<file path="src/rtl/gnss_pkg.sv">
// Shared GNSS code-generator types and GPS C/A defaults.
package gnss_pkg;

   typedef enum logic [1:0] {
      SLEW_IDLE,
      SLEW_RETARD,
      SLEW_ADVANCE
   } slew_state_t;

   localparam int unsigned CODE_LEN_CA = 1023;
   localparam logic [9:0]  G1_MASK_CA  = 10'b10_0000_0100;
   localparam logic [9:0]  G2_MASK_CA  = 10'b11_1010_0110;
   localparam logic [3:0]  T0_PRN1     = 4'd2;
   localparam logic [3:0]  T1_PRN1     = 4'd6;

endpackage

</file>
<file path="src/rtl/lfsr_step.sv">
// One masked Fibonacci LFSR; bit i holds stage i+1, stage 1 takes the feedback.
module lfsr_step
   import gnss_pkg::*;
#(
   parameter int             N    = 10,
   parameter logic [N-1:0]   MASK = G1_MASK_CA
)
(
   input  logic         clk,
   input  logic         rst,
   input  logic         ld,
   input  logic         en,
   input  logic [N-1:0] seed,
   output logic [N-1:0] q_nxt
);

   logic [N-1:0] q;

   always_comb begin
      q_nxt = q;
      if (ld)
         q_nxt = seed;
      else if (en)
         q_nxt = {q[N-2:0], ^(q & MASK)};
   end

   always_ff @(posedge clk or negedge rst) begin
      if (!rst)
         q <= '1;
      else
         q <= q_nxt;
   end

endmodule

</file>
<file path="src/rtl/gold_code_gen.sv">
// Gold code generator with early/prompt/late taps, epoch tracking and chip slewing.
module gold_code_gen
   import gnss_pkg::*;
#(
   parameter int           N        = 10,
   parameter int           CODE_LEN = CODE_LEN_CA,
   parameter logic [N-1:0] G1_MASK  = G1_MASK_CA,
   parameter logic [N-1:0] G2_MASK  = G2_MASK_CA,
   parameter int           PW       = $clog2(CODE_LEN)
)
(
   input  logic          clk,
   input  logic          rst,
   input  logic          chip_en,
   input  logic          load,
   input  logic [N-1:0]  g1_init,
   input  logic [N-1:0]  g2_init,
   input  logic [3:0]    t0,
   input  logic [3:0]    t1,
   input  logic          slew_req,
   input  logic          slew_dir,
   input  logic [PW-1:0] slew_cnt,
   output logic          slew_busy,
   output logic          chip_e,
   output logic          chip_p,
   output logic          chip_l,
   output logic          epoch,
   output logic [PW-1:0] phase
);

   localparam logic [PW-1:0] LAST = PW'(CODE_LEN - 1);

   slew_state_t   state;
   logic [PW-1:0] rem;
   logic [N-1:0]  g1_seed, g2_seed;
   logic [N-1:0]  g1_src, g2_src;
   logic [N-1:0]  g1_nxt, g2_nxt;
   logic [3:0]    t0_r, t1_r, t0_nxt, t1_nxt;
   logic          step, wrap, reseed;

   // Tap selects are 1-based stage numbers; out-of-range selects contribute 0.
   function automatic logic raw_chip(input logic [N-1:0] g1, input logic [N-1:0] g2,
                                     input logic [3:0] ta, input logic [3:0] tb);
      logic sa, sb;
      sa = 1'b0;
      sb = 1'b0;
      for (int unsigned i = 0; i < N; i++) begin
         if (ta == 4'(i + 1)) sa = g2[i];
         if (tb == 4'(i + 1)) sb = g2[i];
      end
      return (ta == 4'd0) ? (g1[N-1] ^ g2[N-1]) : (g1[N-1] ^ sa ^ sb);
   endfunction

   always_comb begin
      step = 1'b0;
      if (!load) begin
         case (state)
            SLEW_IDLE:    step = chip_en;
            SLEW_ADVANCE: step = 1'b1;
            default:      step = 1'b0;
         endcase
      end
      wrap   = step && (phase == LAST);
      reseed = load || wrap;
      g1_src = load ? g1_init : g1_seed;
      g2_src = load ? g2_init : g2_seed;
      t0_nxt = load ? t0 : t0_r;
      t1_nxt = load ? t1 : t1_r;
   end

   lfsr_step #(.N(N), .MASK(G1_MASK)) u_g1 (
      .clk   (clk),
      .rst   (rst),
      .ld    (reseed),
      .en    (step),
      .seed  (g1_src),
      .q_nxt (g1_nxt)
   );

   lfsr_step #(.N(N), .MASK(G2_MASK)) u_g2 (
      .clk   (clk),
      .rst   (rst),
      .ld    (reseed),
      .en    (step),
      .seed  (g2_src),
      .q_nxt (g2_nxt)
   );

   always_ff @(posedge clk or negedge rst) begin
      if (!rst) begin
         g1_seed   <= '1;
         g2_seed   <= '1;
         t0_r      <= T0_PRN1;
         t1_r      <= T1_PRN1;
         phase     <= '0;
         chip_e    <= raw_chip('1, '1, T0_PRN1, T1_PRN1);
         chip_p    <= 1'b0;
         chip_l    <= 1'b0;
         epoch     <= 1'b0;
         state     <= SLEW_IDLE;
         rem       <= '0;
         slew_busy <= 1'b0;
      end else begin
         epoch  <= 1'b0;
         // chip_e follows the LFSR next-state so it lands on the same edge as the step.
         chip_e <= raw_chip(g1_nxt, g2_nxt, t0_nxt, t1_nxt);
         if (load) begin
            g1_seed   <= g1_init;
            g2_seed   <= g2_init;
            t0_r      <= t0;
            t1_r      <= t1;
            phase     <= '0;
            chip_p    <= 1'b0;
            chip_l    <= 1'b0;
            state     <= SLEW_IDLE;
            rem       <= '0;
            slew_busy <= 1'b0;
         end else begin
            if (step) begin
               chip_p <= chip_e;
               chip_l <= chip_p;
               if (wrap) begin
                  phase <= '0;
                  epoch <= 1'b1;
               end else begin
                  phase <= phase + 1'b1;
               end
            end
            case (state)
               SLEW_IDLE: begin
                  if (slew_req && (slew_cnt != '0)) begin
                     state     <= slew_dir ? SLEW_ADVANCE : SLEW_RETARD;
                     rem       <= slew_cnt;
                     slew_busy <= 1'b1;
                  end
               end
               SLEW_RETARD: begin
                  if (chip_en) begin
                     rem <= rem - 1'b1;
                     if (rem == PW'(1)) begin
                        state     <= SLEW_IDLE;
                        slew_busy <= 1'b0;
                     end
                  end
               end
               SLEW_ADVANCE: begin
                  if (!chip_en) begin
                     rem <= rem - 1'b1;
                     if (rem == PW'(1)) begin
                        state     <= SLEW_IDLE;
                        slew_busy <= 1'b0;
                     end
                  end
               end
               default: begin
                  state     <= SLEW_IDLE;
                  slew_busy <= 1'b0;
               end
            endcase
         end
      end
   end

endmodule

</file>
<file path="config.mk">
export PLATFORM = asap7
export DESIGN_NAME = gold_code_gen
export DESIGN_NICKNAME = d
export VERILOG_FILES = /design/src/rtl/gnss_pkg.sv /design/src/rtl/lfsr_step.sv /design/src/rtl/gold_code_gen.sv
export SDC_FILE = /design/constraint.sdc
export NUM_CORES = 1
export LEC_CHECK = 0
export BUFFER_PORTS_ARGS = -buffer_cell BUFx4_ASAP7_75t_R
export CORE_MARGIN = 2.5
export CORE_UTILIZATION = 31
export CORNER = BC
export DETAILED_ROUTE_END_ITERATION = 6
export PLACE_DENSITY = 0.61
export SLEW_MARGIN = 20
export SYNTH_ARGS = -nofsm -noshare
export SYNTH_HDL_FRONTEND = slang
export SYNTH_SLANG_ARGS = --single-unit
</file>
<file path="constraint.sdc">
# times in ps, capacitances in fF
create_clock -name clk -period 680 [get_ports clk]
set_input_delay 34 -clock clk [delete_from_list [all_inputs] [get_ports clk]]
set_output_delay 34 -clock clk [all_outputs]
set_load 0.5 [all_outputs]
</file>
Word level (Yosys, flattened, before mapping)
Index checks and enable logic that the tools add are counted.
{ "word_totals": {"register_bits": 75, "out_inout_bits": 15} }
{ "op_classes": {"add_sub_neg": 2, "n_eq_ne": 27, "muxes": 59, "bitwise": 3, "n_reduce_logical": 13} }
{ "op_table": {"columns": ["op", "n"], "rows": [
  ["10-bit 2-to-1 mux", 13],
  ["1-bit 2-to-1 mux", 34],
  ["4-bit by 3-bit == test with 1-bit output (second input constant)", 8],
  ["10-bit one-hot mux with 3 select lines", 1],
  ["4-bit == test (second input constant)", 6],
  ["10-bit parity", 2],
  ["4-bit by 2-bit == test with 1-bit output (second input constant)", 4],
  ["2-bit 2-to-1 mux", 6],
  ["10-bit by 1-bit adder with 10-bit output (second input constant)", 1],
  ["10-bit by 1-bit == test with 1-bit output (second input constant)", 1],
  ["10-bit == test (second input constant)", 1],
  ["10-bit nonzero test", 1],
  ["10-bit by 1-bit subtractor with 10-bit output (second input constant)", 1],
  ["3-bit inequality test (second input constant)", 3],
  ["4-bit by 1-bit == test with 1-bit output (second input constant)", 2],
  ["4-bit 2-to-1 mux", 2],
  ["2-bit one-hot mux with 3 select lines", 1],
  ["4-bit zero test", 1],
  ["4-bit AND reduction", 1],
  ["2-bit nonzero test", 2],
  ["4-bit nonzero test", 1],
  ["1-bit one-hot mux with 3 select lines", 1],
  ["3-bit AND reduction", 1],
  ["1-bit bitwise XOR", 3],
  ["other kinds (6)", 7]
]} }

Longest topological paths before layout
Gate-level depths: netlist of run 1.
{ "depth": {"ltp_word": 19, "depth_mapped": 13, "mapped_depth_nobuf": 11} }

Hierarchy
Synthesis of run 1 repeated with hierarchy kept, for this count alone.
{ "hier_totals": {"cells_unflattened": 441, "area_unflattened_um2": 62.432} }
{ "by_module_without_submodules": {"columns": ["mod", "n_inst", "cells_per_inst", "area_each_um2", "seq_area_each_um2"], "rows": [
  ["gold_code_gen", 1, 326, 46.306, 20.849],
  ["lfsr_step (u_g2)", 1, 59, 8.281, 3.791],
  ["lfsr_step (u_g1)", 1, 56, 7.844, 3.791]
]} }

Worst setup path before layout of run 1
OpenSTA, ideal clock, no wires.
{ "synth_timing": {"path_type": "flip-flop to flip-flop", "start": "reg phase[4]", "end": "reg chip_e", "setup_ps": 14.7, "arrival_ps": 302.3, "slack_ps": 363.0, "stages_incl_launch_ff": 12, "path_buffers": 1, "cell_sequence": "DFFASRHQNx1 OR4x1 OR2x2 OA31x2 BUFx6f OA211x2 OA211x2 OA211x2 OR5x1 XOR2x2 AO21x1 XOR2x2"} }
{ "synth_via": {"elab_chain_len": 17, "elab_cells_between_ends": 29, "cone_classes": "1 x eq/ne; 23 x mux; 3 x bitwise; 2 x reduce/logical"} }
{ "synth_rtl": {"columns": ["item", "line", "rtl"], "rows": [
  ["from (decl)", "gold_code_gen.sv:28", "output logic [PW-1:0] phase"],
  ["from (signal assigned)", "gold_code_gen.sv:126", "phase <= phase + 1'b1;"],
  ["10-bit == test *", "gold_code_gen.sv:63", "wrap = step && (phase == LAST);"],
  ["1-bit logical AND *", "gold_code_gen.sv:63", null],
  ["1-bit logical OR *", "gold_code_gen.sv:64", "reseed = load || wrap;"],
  ["10-bit 2-to-1 mux", "lfsr_step.sv:21", "if (ld)"],
  ["1-bit 2-to-1 mux (10 in a row)", "gold_code_gen.sv:48", "if (ta == 4'(i + 1)) sa = g2[i];"],
  ["1-bit bitwise XOR (2 in a row)", "gold_code_gen.sv:51", "return (ta == 4'd0) ? (g1[N-1] ^ g2[N-1]) : (g1[N-1] ^ sa ^ sb);"],
  ["1-bit 2-to-1 mux *", "gold_code_gen.sv:51", null],
  ["to (signal assigned)", "gold_code_gen.sv:96", "chip_e <= raw_chip('1, '1, T0_PRN1, T1_PRN1);"],
  ["to (signal assigned)", "gold_code_gen.sv:106", "chip_e <= raw_chip(g1_nxt, g2_nxt, t0_nxt, t1_nxt);"],
  ["to (decl)", "gold_code_gen.sv:24", "output logic chip_e,"]
]} }
Mark *: on every way between the ends. The rest lies on a longest branch, timed or not.
A chain may end at the register's enable or synchronous reset.

Worst setup path in the final report of run 1
{ "layout_timing": {"start": "in load", "end": "reg chip_e"} }
{ "layout_via": {"elab_chain_len": 17, "elab_cells_between_ends": 56, "cone_classes": "20 x eq/ne; 30 x mux; 3 x bitwise; 3 x reduce/logical"} }
{ "layout_rtl": {"columns": ["item", "line", "rtl"], "rows": [
  ["from (decl)", "gold_code_gen.sv:15", "input logic load,"],
  ["1-bit 2-to-1 mux", "gold_code_gen.sv:56", "if (!load) begin"],
  ["1-bit logical AND", "gold_code_gen.sv:63", null],
  ["1-bit logical OR", "gold_code_gen.sv:64", null],
  ["10-bit 2-to-1 mux", "lfsr_step.sv:21", null],
  ["1-bit 2-to-1 mux (10 in a row)", "gold_code_gen.sv:48", null],
  ["1-bit bitwise XOR (2 in a row)", "gold_code_gen.sv:51", null],
  ["1-bit 2-to-1 mux *", "gold_code_gen.sv:51", null]
]} }
Mark *: on every way between the ends. The rest lies on a longest branch, timed or not. The select of a mux whose other input is x is not followed.

==> run_results.csv, run 1 <==
group,metric,value,unit
critical_path,cp.required,713,ps
yosys,synth_cell_type_count,31,
routing,drt_iter0_markers,156,
critical_path,worstPathCellList,"BUFx4 -> INVx2 -> OA211x2 -> AO31x2 -> AND2x2 -> OR3x1 -> OA211x2 -> OR5x1 -> XOR2x2 -> AO21x1 -> XOR2x2",
yosys,synthTopCellsByArea,"DFFASRHQNx1 47%, AO21x1 5.5%, NAND2x1 5.0%, OA21x2 4.4%, OA211x2 3.8%",
hold_path,min_path_type,"in2reg",
yosys,avgSynthCellArea,0.144,sq um
routing,wl_per_cell,2.04,um
final_layout,layout_common_cells,"75 x DFFASRHQNx1, 75 x TIEHIx1, 67 x BUFx4",
placed_design,dpl.hpwl,988,um
clock_network,htree_levels,3,
routing,wl_m4,123,um
yosys,yosysSeqAreaShare,0.469,
yosys,synthFlopType,"DFFASRHQNx1",
sta,drv_slew,0,
sta,fin_crit_sh,0.552,
yosys,syn_area,60.7,sq um
sta,max_freq,2660,MHz
pwr,power_leakage,35.7,nW
global_route,grt_pass1_wl,2090,um
final_layout,layout-area-overhead-vs-synth,20.6,%
final_layout,layout-drive-gt1-share,0.327,
sta,setup_viol,0,
die,die-height,19.0,um
clock_network,cts_buffer_depth,2,
critical_path,critical_path_arrival,408,ps
yosys,ys.warnings.count,1,
routing,vias,4362,
die,ios,59,
routing,wl_m3,593,um
pwr,powerDensity,7650,nW/um^2
clock_network,clk_pin_slew,18,ps
sta,whs,5.01,ps
critical_path,cp_slowest_stage_delay,89,ps
clock_network,numCtsBuffers,9,
critical_path,startpoint,"load",
critical_path,r2r-start,"state[0]$_DFFE_PN0P_",
sta,rsz0062_at_grt,"false",
outcome,outcome,"finished, final reports clean",
yosys,yosysTopAreaCell,"DFFASRHQNx1",
global_route,grt_max_degree,76,
clock_network,cts_resized,0,
sta,worst_pin_slew,252,ps
sta,finalSetupTns,0,ps
die,rows,51,
yosys,synthesis.instances,420,
critical_path,crit_type,"in2reg",
global_route,track_usage,0.0447,
routing,dr.pass1.iters,2,
final_layout,finalNetCount,587,
clock_network,cts_sinks,75,
critical_path,critPathLaunchType,"input port",
yosys,ys_ff_latch,75,
placed_design,gp_congestion,0.558,
pwr,ir_worst_vdd,0.00183,V
sta,clock_skew,3.09,ps
global_route,grt_overflow,0,
global_route,first_global_vias,3977,
critical_path,crit_slowest_cell,"OA211x2",
routing,ant_nets,0,
clock_network,cts_setup_buffers,0,
final_layout,num_antenna_cells,0,
hold_path,min_from,"g1_init[6]",
sta,period_needed,375,ps
routing,wirelength,1320,um
yosys,synthArstFlopShare,1.00,
routing,drt-m2-wl,514,um
clock_network,hold_buffers,0,
critical_path,endpoint_kind,"register",
die,die_area,361,sq um
routing,drc,0,
job,maxCapViolations,0,
die,die_w,19.0,um
sta,relSlewSlack,0.211,
clock_network,clk_latency,48,ps
clock_network,clock-root-buffer,"BUFx4",
die,core,192,sq um
routing,vias_per_cell,6.71,
clock_network,cts_tree,"done",
die,start_util,0.316,
sta,hold_viol_final,0,
critical_path,path_max_fanout,65,
placed_design,port_buffers,58,
yosys,synth_top_area_frac,0.469,
## where the power goes
part / leakage [nW] / internal, W / total (W) / switching, W
Combinational: 25.5 / 0.000116 / 0.000224 / 0.000108
Clock: 1.65 / 0.0000696 / 0.000128 / 0.0000589
Sequential: 8.60 / 0.000178 / 0.000207 / 0.0000286
## critical path: cells and delay by family
| family | cells | cell delay (ps) |
|---|---|---|
| compound gates | 4 | 167 |
| simple gates | 3 | 79 |
| buf+inv | 2 | 68 |
| xor+xnor | 2 | 49 |
## synth_stat cells (4+ instances only)
| cell | n |
|---|---|
| DFFASRHQNx1 | 75 |
| AOI21x1 | 6 |
| AO32x1 | 8 |
| OR2x2 | 12 |
| AND4x1 | 12 |
| INVx1 | 51 |
| NOR2x1 | 14 |
| OA211x2 | 20 |
| OAI21x1 | 10 |
| AO222x2 | 7 |
| BUFx2 | 13 |
| NAND2x1 | 35 |
| AND2x2 | 22 |
| AND3x1 | 22 |
| OR4x1 | 7 |
| BUFx3 | 4 |
| AO21x1 | 38 |
| OA21x2 | 26 |
| OR3x1 | 10 |
| XNOR2x2 | 8 |
| XOR2x2 | 4 |
## cell type report
cell class | instances | area, sq um
Sequential cell | 75 | 28.4
Fill cell | 950 | 119
Timing Repair Buffer | 58 | 5.92
Tap cell | 102 | 2.97
Inverter | 51 | 2.25
Clock buffer | 14 | 1.85
Tie cell | 75 | 3.28
Multi-Input combinational cell | 273 | 28.3
Clock inverter | 2 | 0.175
## flip-flops by register name, indices dropped and copies added, names as in the netlist
register and flops:
u_g2.q 10, chip_p 1, slew_busy 1, phase 10
g2_seed 10, u_g1.q 10, chip_e 1, rem 10
chip_l 1, t0_r 4, t1_r 4, state 2
epoch 1, g1_seed 10
## metal layers
layer	vias up	share of wire	global-route usage
M1	1632	-	-
M2	2418	0.39	0.100
M3	253	0.45	0.0793
M4	57	0.093	0.0156
M5	2	0.070	0.0258
M6	0	0	0
M7	-	0	0
## path summary, 6_finish.rpt
kind / end / slack [ps] / cells past startpoint
max: chip_e$_DFF_PN1_ / 305 / 11
min: g1_seed[6]$_DFF_PN1_ / 5 / 2
max reg2reg: chip_e$_DFF_PN1_ / 313 / 10
min reg2reg: phase[9]$_DFFE_PN0P_ / 41 / 1
max in group asynchronous: t0_r[1]$_DFF_PN1_ / 583 / 1
min in group asynchronous: rem[2]$_DFFE_PN0P_ / 10 / 1
## cells by family (layout without fill, tap and decap cells)
kind of cell              Yosys count  after routing  synth area share
AOI/OAI and AO/OA                 125            125             0.233
other                               1             75          0.000721
xor gates and xnor gates           12             12            0.0317
and+or+nand+nor                   136            136             0.202
DFF                                75             75             0.469
buffers and inverters              71            125            0.0644
## through the flow
stage | util | instance area, sq um | setup WS (ps) | std cells | power, W
final | 0.381 | 73.2 | 305 | 650 | 0.000560
after global routing | 0.381 | 73.2 | 276 | 650 | 0.000579
after CTS | 0.381 | 73.2 | 284 | 650 | 0.000561
after detailed placement | 0.371 | 71.2 | 233 | 634 | 0.000433
after global placement | 0.371 | 71.2 | 237 | 634 | 0.000431
after floorplan | - | 63.9 | 363 | 494 | 0.000397
Power figures use the tool's default switching activity.
==> run 2: changes to the inputs <==
==> constraint.sdc (replaced) <==
# times in ps, capacitances in fF
create_clock -name clk -period 380 [get_ports clk]
set_input_delay 19 -clock clk [delete_from_list [all_inputs] [get_ports clk]]
set_output_delay 19 -clock clk [all_outputs]
set_load 0.5 [all_outputs]
==> run 2 against run 1 <==
Against the previous run: sequential share of layout area down 1.7 points; via count is 2.6% higher; final cell count increased by 7.1%; critical path type is now reg2reg.
==> run_results.csv, run 2 (same netlist as run 1, synthesis figures left out) <==
group,metric,value,unit
critical_path,crit_slowest_cell,"DFFASRHQNx1",
clock_network,cts_resized,0,
sta,fin_crit_sh,0.915,
routing,wirelength,1330,um
hold_path,min_from,"g2_init[7]",
pwr,p_int,0.000641,W
critical_path,r2r-start,"phase[4]$_DFFE_PN0P_",
routing,vias,4475,
critical_path,path_buf_inv,0,
global_route,track_usage,0.0445,
final_layout,n_fill_cell,957,
job,maxCapViolations,0,
sta,hold_viol_final,0,
clock_network,htree_levels,3,
pwr,p_clk_frac,0.216,
final_layout,layout-drive-gt1-share,0.379,
critical_path,rr_endpoint,"chip_e$_DFF_PN1_",
final_layout,layout_common_cells,"75 x DFFASRHQNx1, 75 x TIEHIx1, 67 x BUFx4",
clock_network,cts_buffer_depth,2,
die,core,192,sq um
sta,finalSetupTns,0,ps
critical_path,path_max_fanout,23,
critical_path,crit_type,"reg2reg",
sta,whs,2.80,ps
pwr,p_switching,0.000360,W
routing,drt_iter0_markers,134,
placed_design,dpl.hpwl,988,um
final_layout,layout-area-overhead-vs-synth,26.1,%
hold_path,min_path_type,"in2reg",
die,start_util,0.316,
global_route,grt_overflow,0,
clock_network,clock-root-buffer,"BUFx4",
critical_path,endpoint_kind,"register",
routing,ant_nets,0,
pwr,powerDensity,13100,nW/um^2
critical_path,reg2reg_depth,10,
placed_design,placed_cell_area,71.6,sq um
die,die_area,361,sq um
routing,dr.pass1.iters,4,
critical_path,cp_slowest_stage_delay,53,ps
sta,drv_slew,0,
die,die-height,19.0,um
pwr,switching_share,0.359,
sta,rsz0062_at_grt,"false",
clock_network,clk_pin_slew,19,ps
placed_design,dp_slack,36.3,ps
routing,vias_per_cell,6.43,
clock_network,cts_tree,"done",
clock_network,cts_sinks,75,
hold_path,hold_end,"g2_seed[7]$_DFF_PN1_",
sta,max_freq,2880,MHz
routing,wl_per_cell,1.91,um
final_layout,num_antenna_cells,0,
pwr,combPwrFrac,0.420,
critical_path,worstPathCellList,"OR4x1 -> OR2x2 -> OA31x2 -> OA211x2 -> OR3x1 -> OA211x2 -> OR5x1 -> XOR2x2 -> AO21x1 -> XOR2x2",
sta,worst_slack,32.3,ps
placed_design,gp_congestion,0.555,
global_route,grt_max_degree,76,
critical_path,rrSetupSlack,32,ps
critical_path,critPathLaunchType,"register",
clock_network,clk_latency,48,ps
critical_path,cp_top_family,"compound AO/OA/AOI/OAI gates",
clock_network,numCtsBuffers,9,
die,ios,59,
final_layout,finalNetCount,633,
sta,setup_viol,0,
sta,period_needed,348,ps
hold_path,worstHoldPathCells,3,
pwr,p_total,0.00100,W
sta,relSlewSlack,0.300,
outcome,outcome,"finished, final reports clean",
final_layout,final_area,76.5,sq um
sta,worst_pin_slew,224,ps
global_route,grt_pass1_wl,2100,um
critical_path,critical_path_arrival,383,ps
routing,drc,0,
die,die_w,19.0,um
global_route,first_global_vias,4088,
pwr,ir_worst_vdd,0.00355,V
pwr,seqPwrFrac,0.363,
die,rows,51,
placed_design,port_buffers,58,
sta,clock_skew,3.81,ps
critical_path,cp.required,415,ps
pwr,power_leakage,37.8,nW
-- run 2: power by group through the flow --
stage	combinational [W]	clock, W	sequential [W]
CTS	0.000417	0.000220	0.000363
finish	0.000421	0.000217	0.000364
global placement	0.000406	0	0.000370
floorplan	0.000348	0	0.000362
global route	0.000441	0.000229	0.000367
detailed placement	0.000409	0	0.000370
-- run 2: worst register-to-register path, delay by kind of cell (launching register included) --
family           cells  stage delay (ps)
flip-flops           1               53
AO/OA/AOI/OAI        4              122
AND/OR/NAND/NOR      4              111
XOR/XNOR             2               49
-- run 2: final cells by class --
cell class | count | area (sq um) | area share
Clock buffer | 12 | 1.50 | 0.0196
Clock inverter | 4 | 0.365 | 0.00476
Inverter | 51 | 2.25 | 0.0294
Multi-Input combinational cell | 273 | 28.3 | 0.370
Sequential cell | 75 | 28.4 | 0.372
Tap cell | 102 | 2.97 | 0.0389
Tie cell | 75 | 3.28 | 0.0429
Timing Repair Buffer | 104 | 9.40 | 0.123
-- run 2: worst max path at each step --
stage,startpoint,to,slack (ps),cells past startpoint
4_1_cts,phase[4]$_DFFE_PN0P_,chip_e$_DFF_PN1_,33,10
6_report,phase[4]$_DFFE_PN0P_,chip_e$_DFF_PN1_,32,10
2_1_floorplan,phase[4]$_DFFE_PN0P_,chip_e$_DFF_PN1_,63,11
3_5_place_dp,phase[4]$_DFFE_PN0P_,chip_e$_DFF_PN1_,36,10
5_1_grt,phase[4]$_DFFE_PN0P_,chip_e$_DFF_PN1_,21,10
3_3_place_gp,phase[4]$_DFFE_PN0P_,chip_e$_DFF_PN1_,40,10
-- run 2: through the flow --
stage / utilization / cells
6_report: 0.399 / 696
5_1_grt: 0.399 / 696
4_1_cts: 0.393 / 681
3_5_place_dp: 0.373 / 639
2_1_floorplan: - / 494
3_3_place_gp: 0.373 / 639
-- run 2: per-layer routing --
metal	global-route usage	wire length, um	up-vias
M1	-	-	1724
M4	0.0183	129	51
M6	0	0	0
M2	0.0998	523	2461
M7	0	0	-
M3	0.0789	589	239
M5	0.0229	87	0
-- run 2: timing repair --
action / in CTS / in global routing
setup buffers: 0 / 0
hold endpoints to repair: 23 / 15
hold buffers: 26 / 15
==> run 3: changes to the inputs <==
==> constraint.sdc (replaced) <==
# times in ps, capacitances in fF
create_clock -name clk -period 380 [get_ports clk]
set_input_delay 76 -clock clk [delete_from_list [all_inputs] [get_ports clk]]
set_output_delay 76 -clock clk [all_outputs]
set_load 0.5 [all_outputs]
==> run 3 against run 2 <==
Against the previous run: worst setup slack better by 14 ps; clock skew increased by 0.16 ps; critical path depth unchanged; die area is the same; sequential power about the same.
==> run_results.csv, run 3 (same netlist as run 1, synthesis figures left out) <==
group,metric,value,unit
outcome,outcome,"finished, final reports clean",
global_route,grt_max_degree,76,
critical_path,endpoint_kind,"register",
sta,whs,40.4,ps
critical_path,worstPathCellList,"OR4x1 -> OR2x2 -> OA31x2 -> OA211x2 -> OR3x1 -> OA211x2 -> OR5x1 -> XOR2x2 -> AO21x1 -> XOR2x2",
final_layout,layout-area-overhead-vs-synth,21.7,%
final_layout,layout-drive-gt1-share,0.338,
clock_network,hold_buffers,0,
die,ios,59,
routing,dr.pass1.iters,3,
final_layout,final_area,73.9,sq um
die,start_util,0.316,
placed_design,port_buffers,58,
sta,rsz0062_at_grt,"false",
sta,setup_viol,0,
global_route,grt_overflow,0,
critical_path,cp_slowest_stage_delay,55,ps
critical_path,path_buf_inv,0,
critical_path,crit_type,"reg2reg",
clock_network,cts_tree,"done",
critical_path,cp_top_family,"simple AND/OR/NAND/NOR gates",
clock_network,htree_levels,3,
clock_network,cts_sinks,75,
sta,finalSetupTns,0,ps
die,die_w,19.0,um
critical_path,critical_path_arrival,368,ps
hold_path,min_path_type,"reg2reg",
pwr,power_leakage,36.1,nW
clock_network,clk_pin_slew,20,ps
placed_design,dp_slack,19.2,ps
routing,vias,4367,
clock_network,clk_latency,49,ps
sta,clock_skew,3.97,ps
routing,ant_nets,0,
job,maxCapViolations,0,
critical_path,cp.required,414,ps
sta,max_freq,2990,MHz
final_layout,regArea,28.4,sq um
global_route,first_global_vias,4113,
sta,worst_slack,45.8,ps
sta,hold_viol_final,0,
routing,drc,0,
die,rows,51,
die,die-height,19.0,um
critical_path,crit_slowest_cell,"DFFASRHQNx1",
sta,relSlewSlack,0.385,
clock_network,cts_resized,0,
critical_path,critPathLaunchType,"register",
final_layout,fin_cells,659,
sta,period_needed,334,ps
routing,vias_per_cell,6.63,
die,core,192,sq um
placed_design,gp_congestion,0.555,
final_layout,num_antenna_cells,0,
clock_network,cts_buffer_depth,2,
sta,drv_slew,0,
final_layout,layout_common_cells,"75 x DFFASRHQNx1, 75 x TIEHIx1, 67 x BUFx4",
critical_path,path_max_fanout,12,
final_layout,n_fill_cell,962,
clock_network,clock-root-buffer,"BUFx4",
clock_network,cts_setup_buffers,0,
die,die_area,361,sq um
placed_design,dpl.cell_count,643,
global_route,track_usage,0.0443,
routing,wl_per_cell,2.02,um
sta,fin_crit_sh,0.879,
pwr,powerDensity,13200,nW/um^2
routing,drt_iter0_markers,103,
clock_network,numCtsBuffers,9,
final_layout,multi_input_area,28.3,sq um
final_layout,finalNetCount,596,
placed_design,placed_cell_area,72.0,sq um
routing,wirelength,1330,um
pwr,ir_worst_vdd,0.00309,V
placed_design,dpl.hpwl,1020,um
sta,worst_pin_slew,197,ps
global_route,grt_pass1_wl,2070,um
## run 3: area by class of cell
type                    count  area share
clock inverters             6      0.0105
inverters                  51      0.0304
flip-flops and latches     75       0.385
multi-input cells         273       0.383
well taps                 102      0.0403
clock buffers              10      0.0148
repair buffers             67      0.0916
tie cells                  75      0.0444
## run 3: metrics by stage
step | util | total power (W)
2_1_floorplan | - | 0.000710
3_3_place_gp | 0.375 | 0.000778
3_5_place_dp | 0.375 | 0.000783
4_1_cts | 0.385 | 0.000979
5_1_grt | 0.385 | 0.00101
6_report | 0.385 | 0.000975
## run 3: power breakdown
| part | internal [W] | switching [W] | leakage, nW |
|---|---|---|---|
| sequential | 0.000318 | 0.0000484 | 8.60 |
| combinational | 0.000212 | 0.000199 | 26.2 |
| clock | 0.0000800 | 0.000117 | 1.27 |
| total | 0.000610 | 0.000365 | 36.1 |
## run 3: worst paths after layout
check / startpoint / end / slack, ps / cells past startpoint
max: phase[3]$_DFFE_PN0P_ / chip_e$_DFF_PN1_ / 46 / 10
max reg2reg: phase[3]$_DFFE_PN0P_ / chip_e$_DFF_PN1_ / 46 / 10
min reg2reg: phase[9]$_DFFE_PN0P_ / phase[9]$_DFFE_PN0P_ / 40 / 1
max in group asynchronous: rst / g2_seed[8]$_DFF_PN1_ / 239 / 1
min in group asynchronous: rst / rem[1]$_DFFE_PN0P_ / 63 / 1
min: phase[9]$_DFFE_PN0P_ / phase[9]$_DFFE_PN0P_ / 40 / 1
## run 3: routing by layer
layer | wire length [um] | up-vias | track usage | part of all wire
M7 | 0 | - | 0 | 0
M6 | 0 | 0 | 0 | 0
M3 | 587 | 258 | 0.0800 | 0.44
M1 | - | 1650 | - | -
M2 | 506 | 2406 | 0.0954 | 0.38
M5 | 97 | 0 | 0.0249 | 0.073
M4 | 137 | 53 | 0.0187 | 0.10
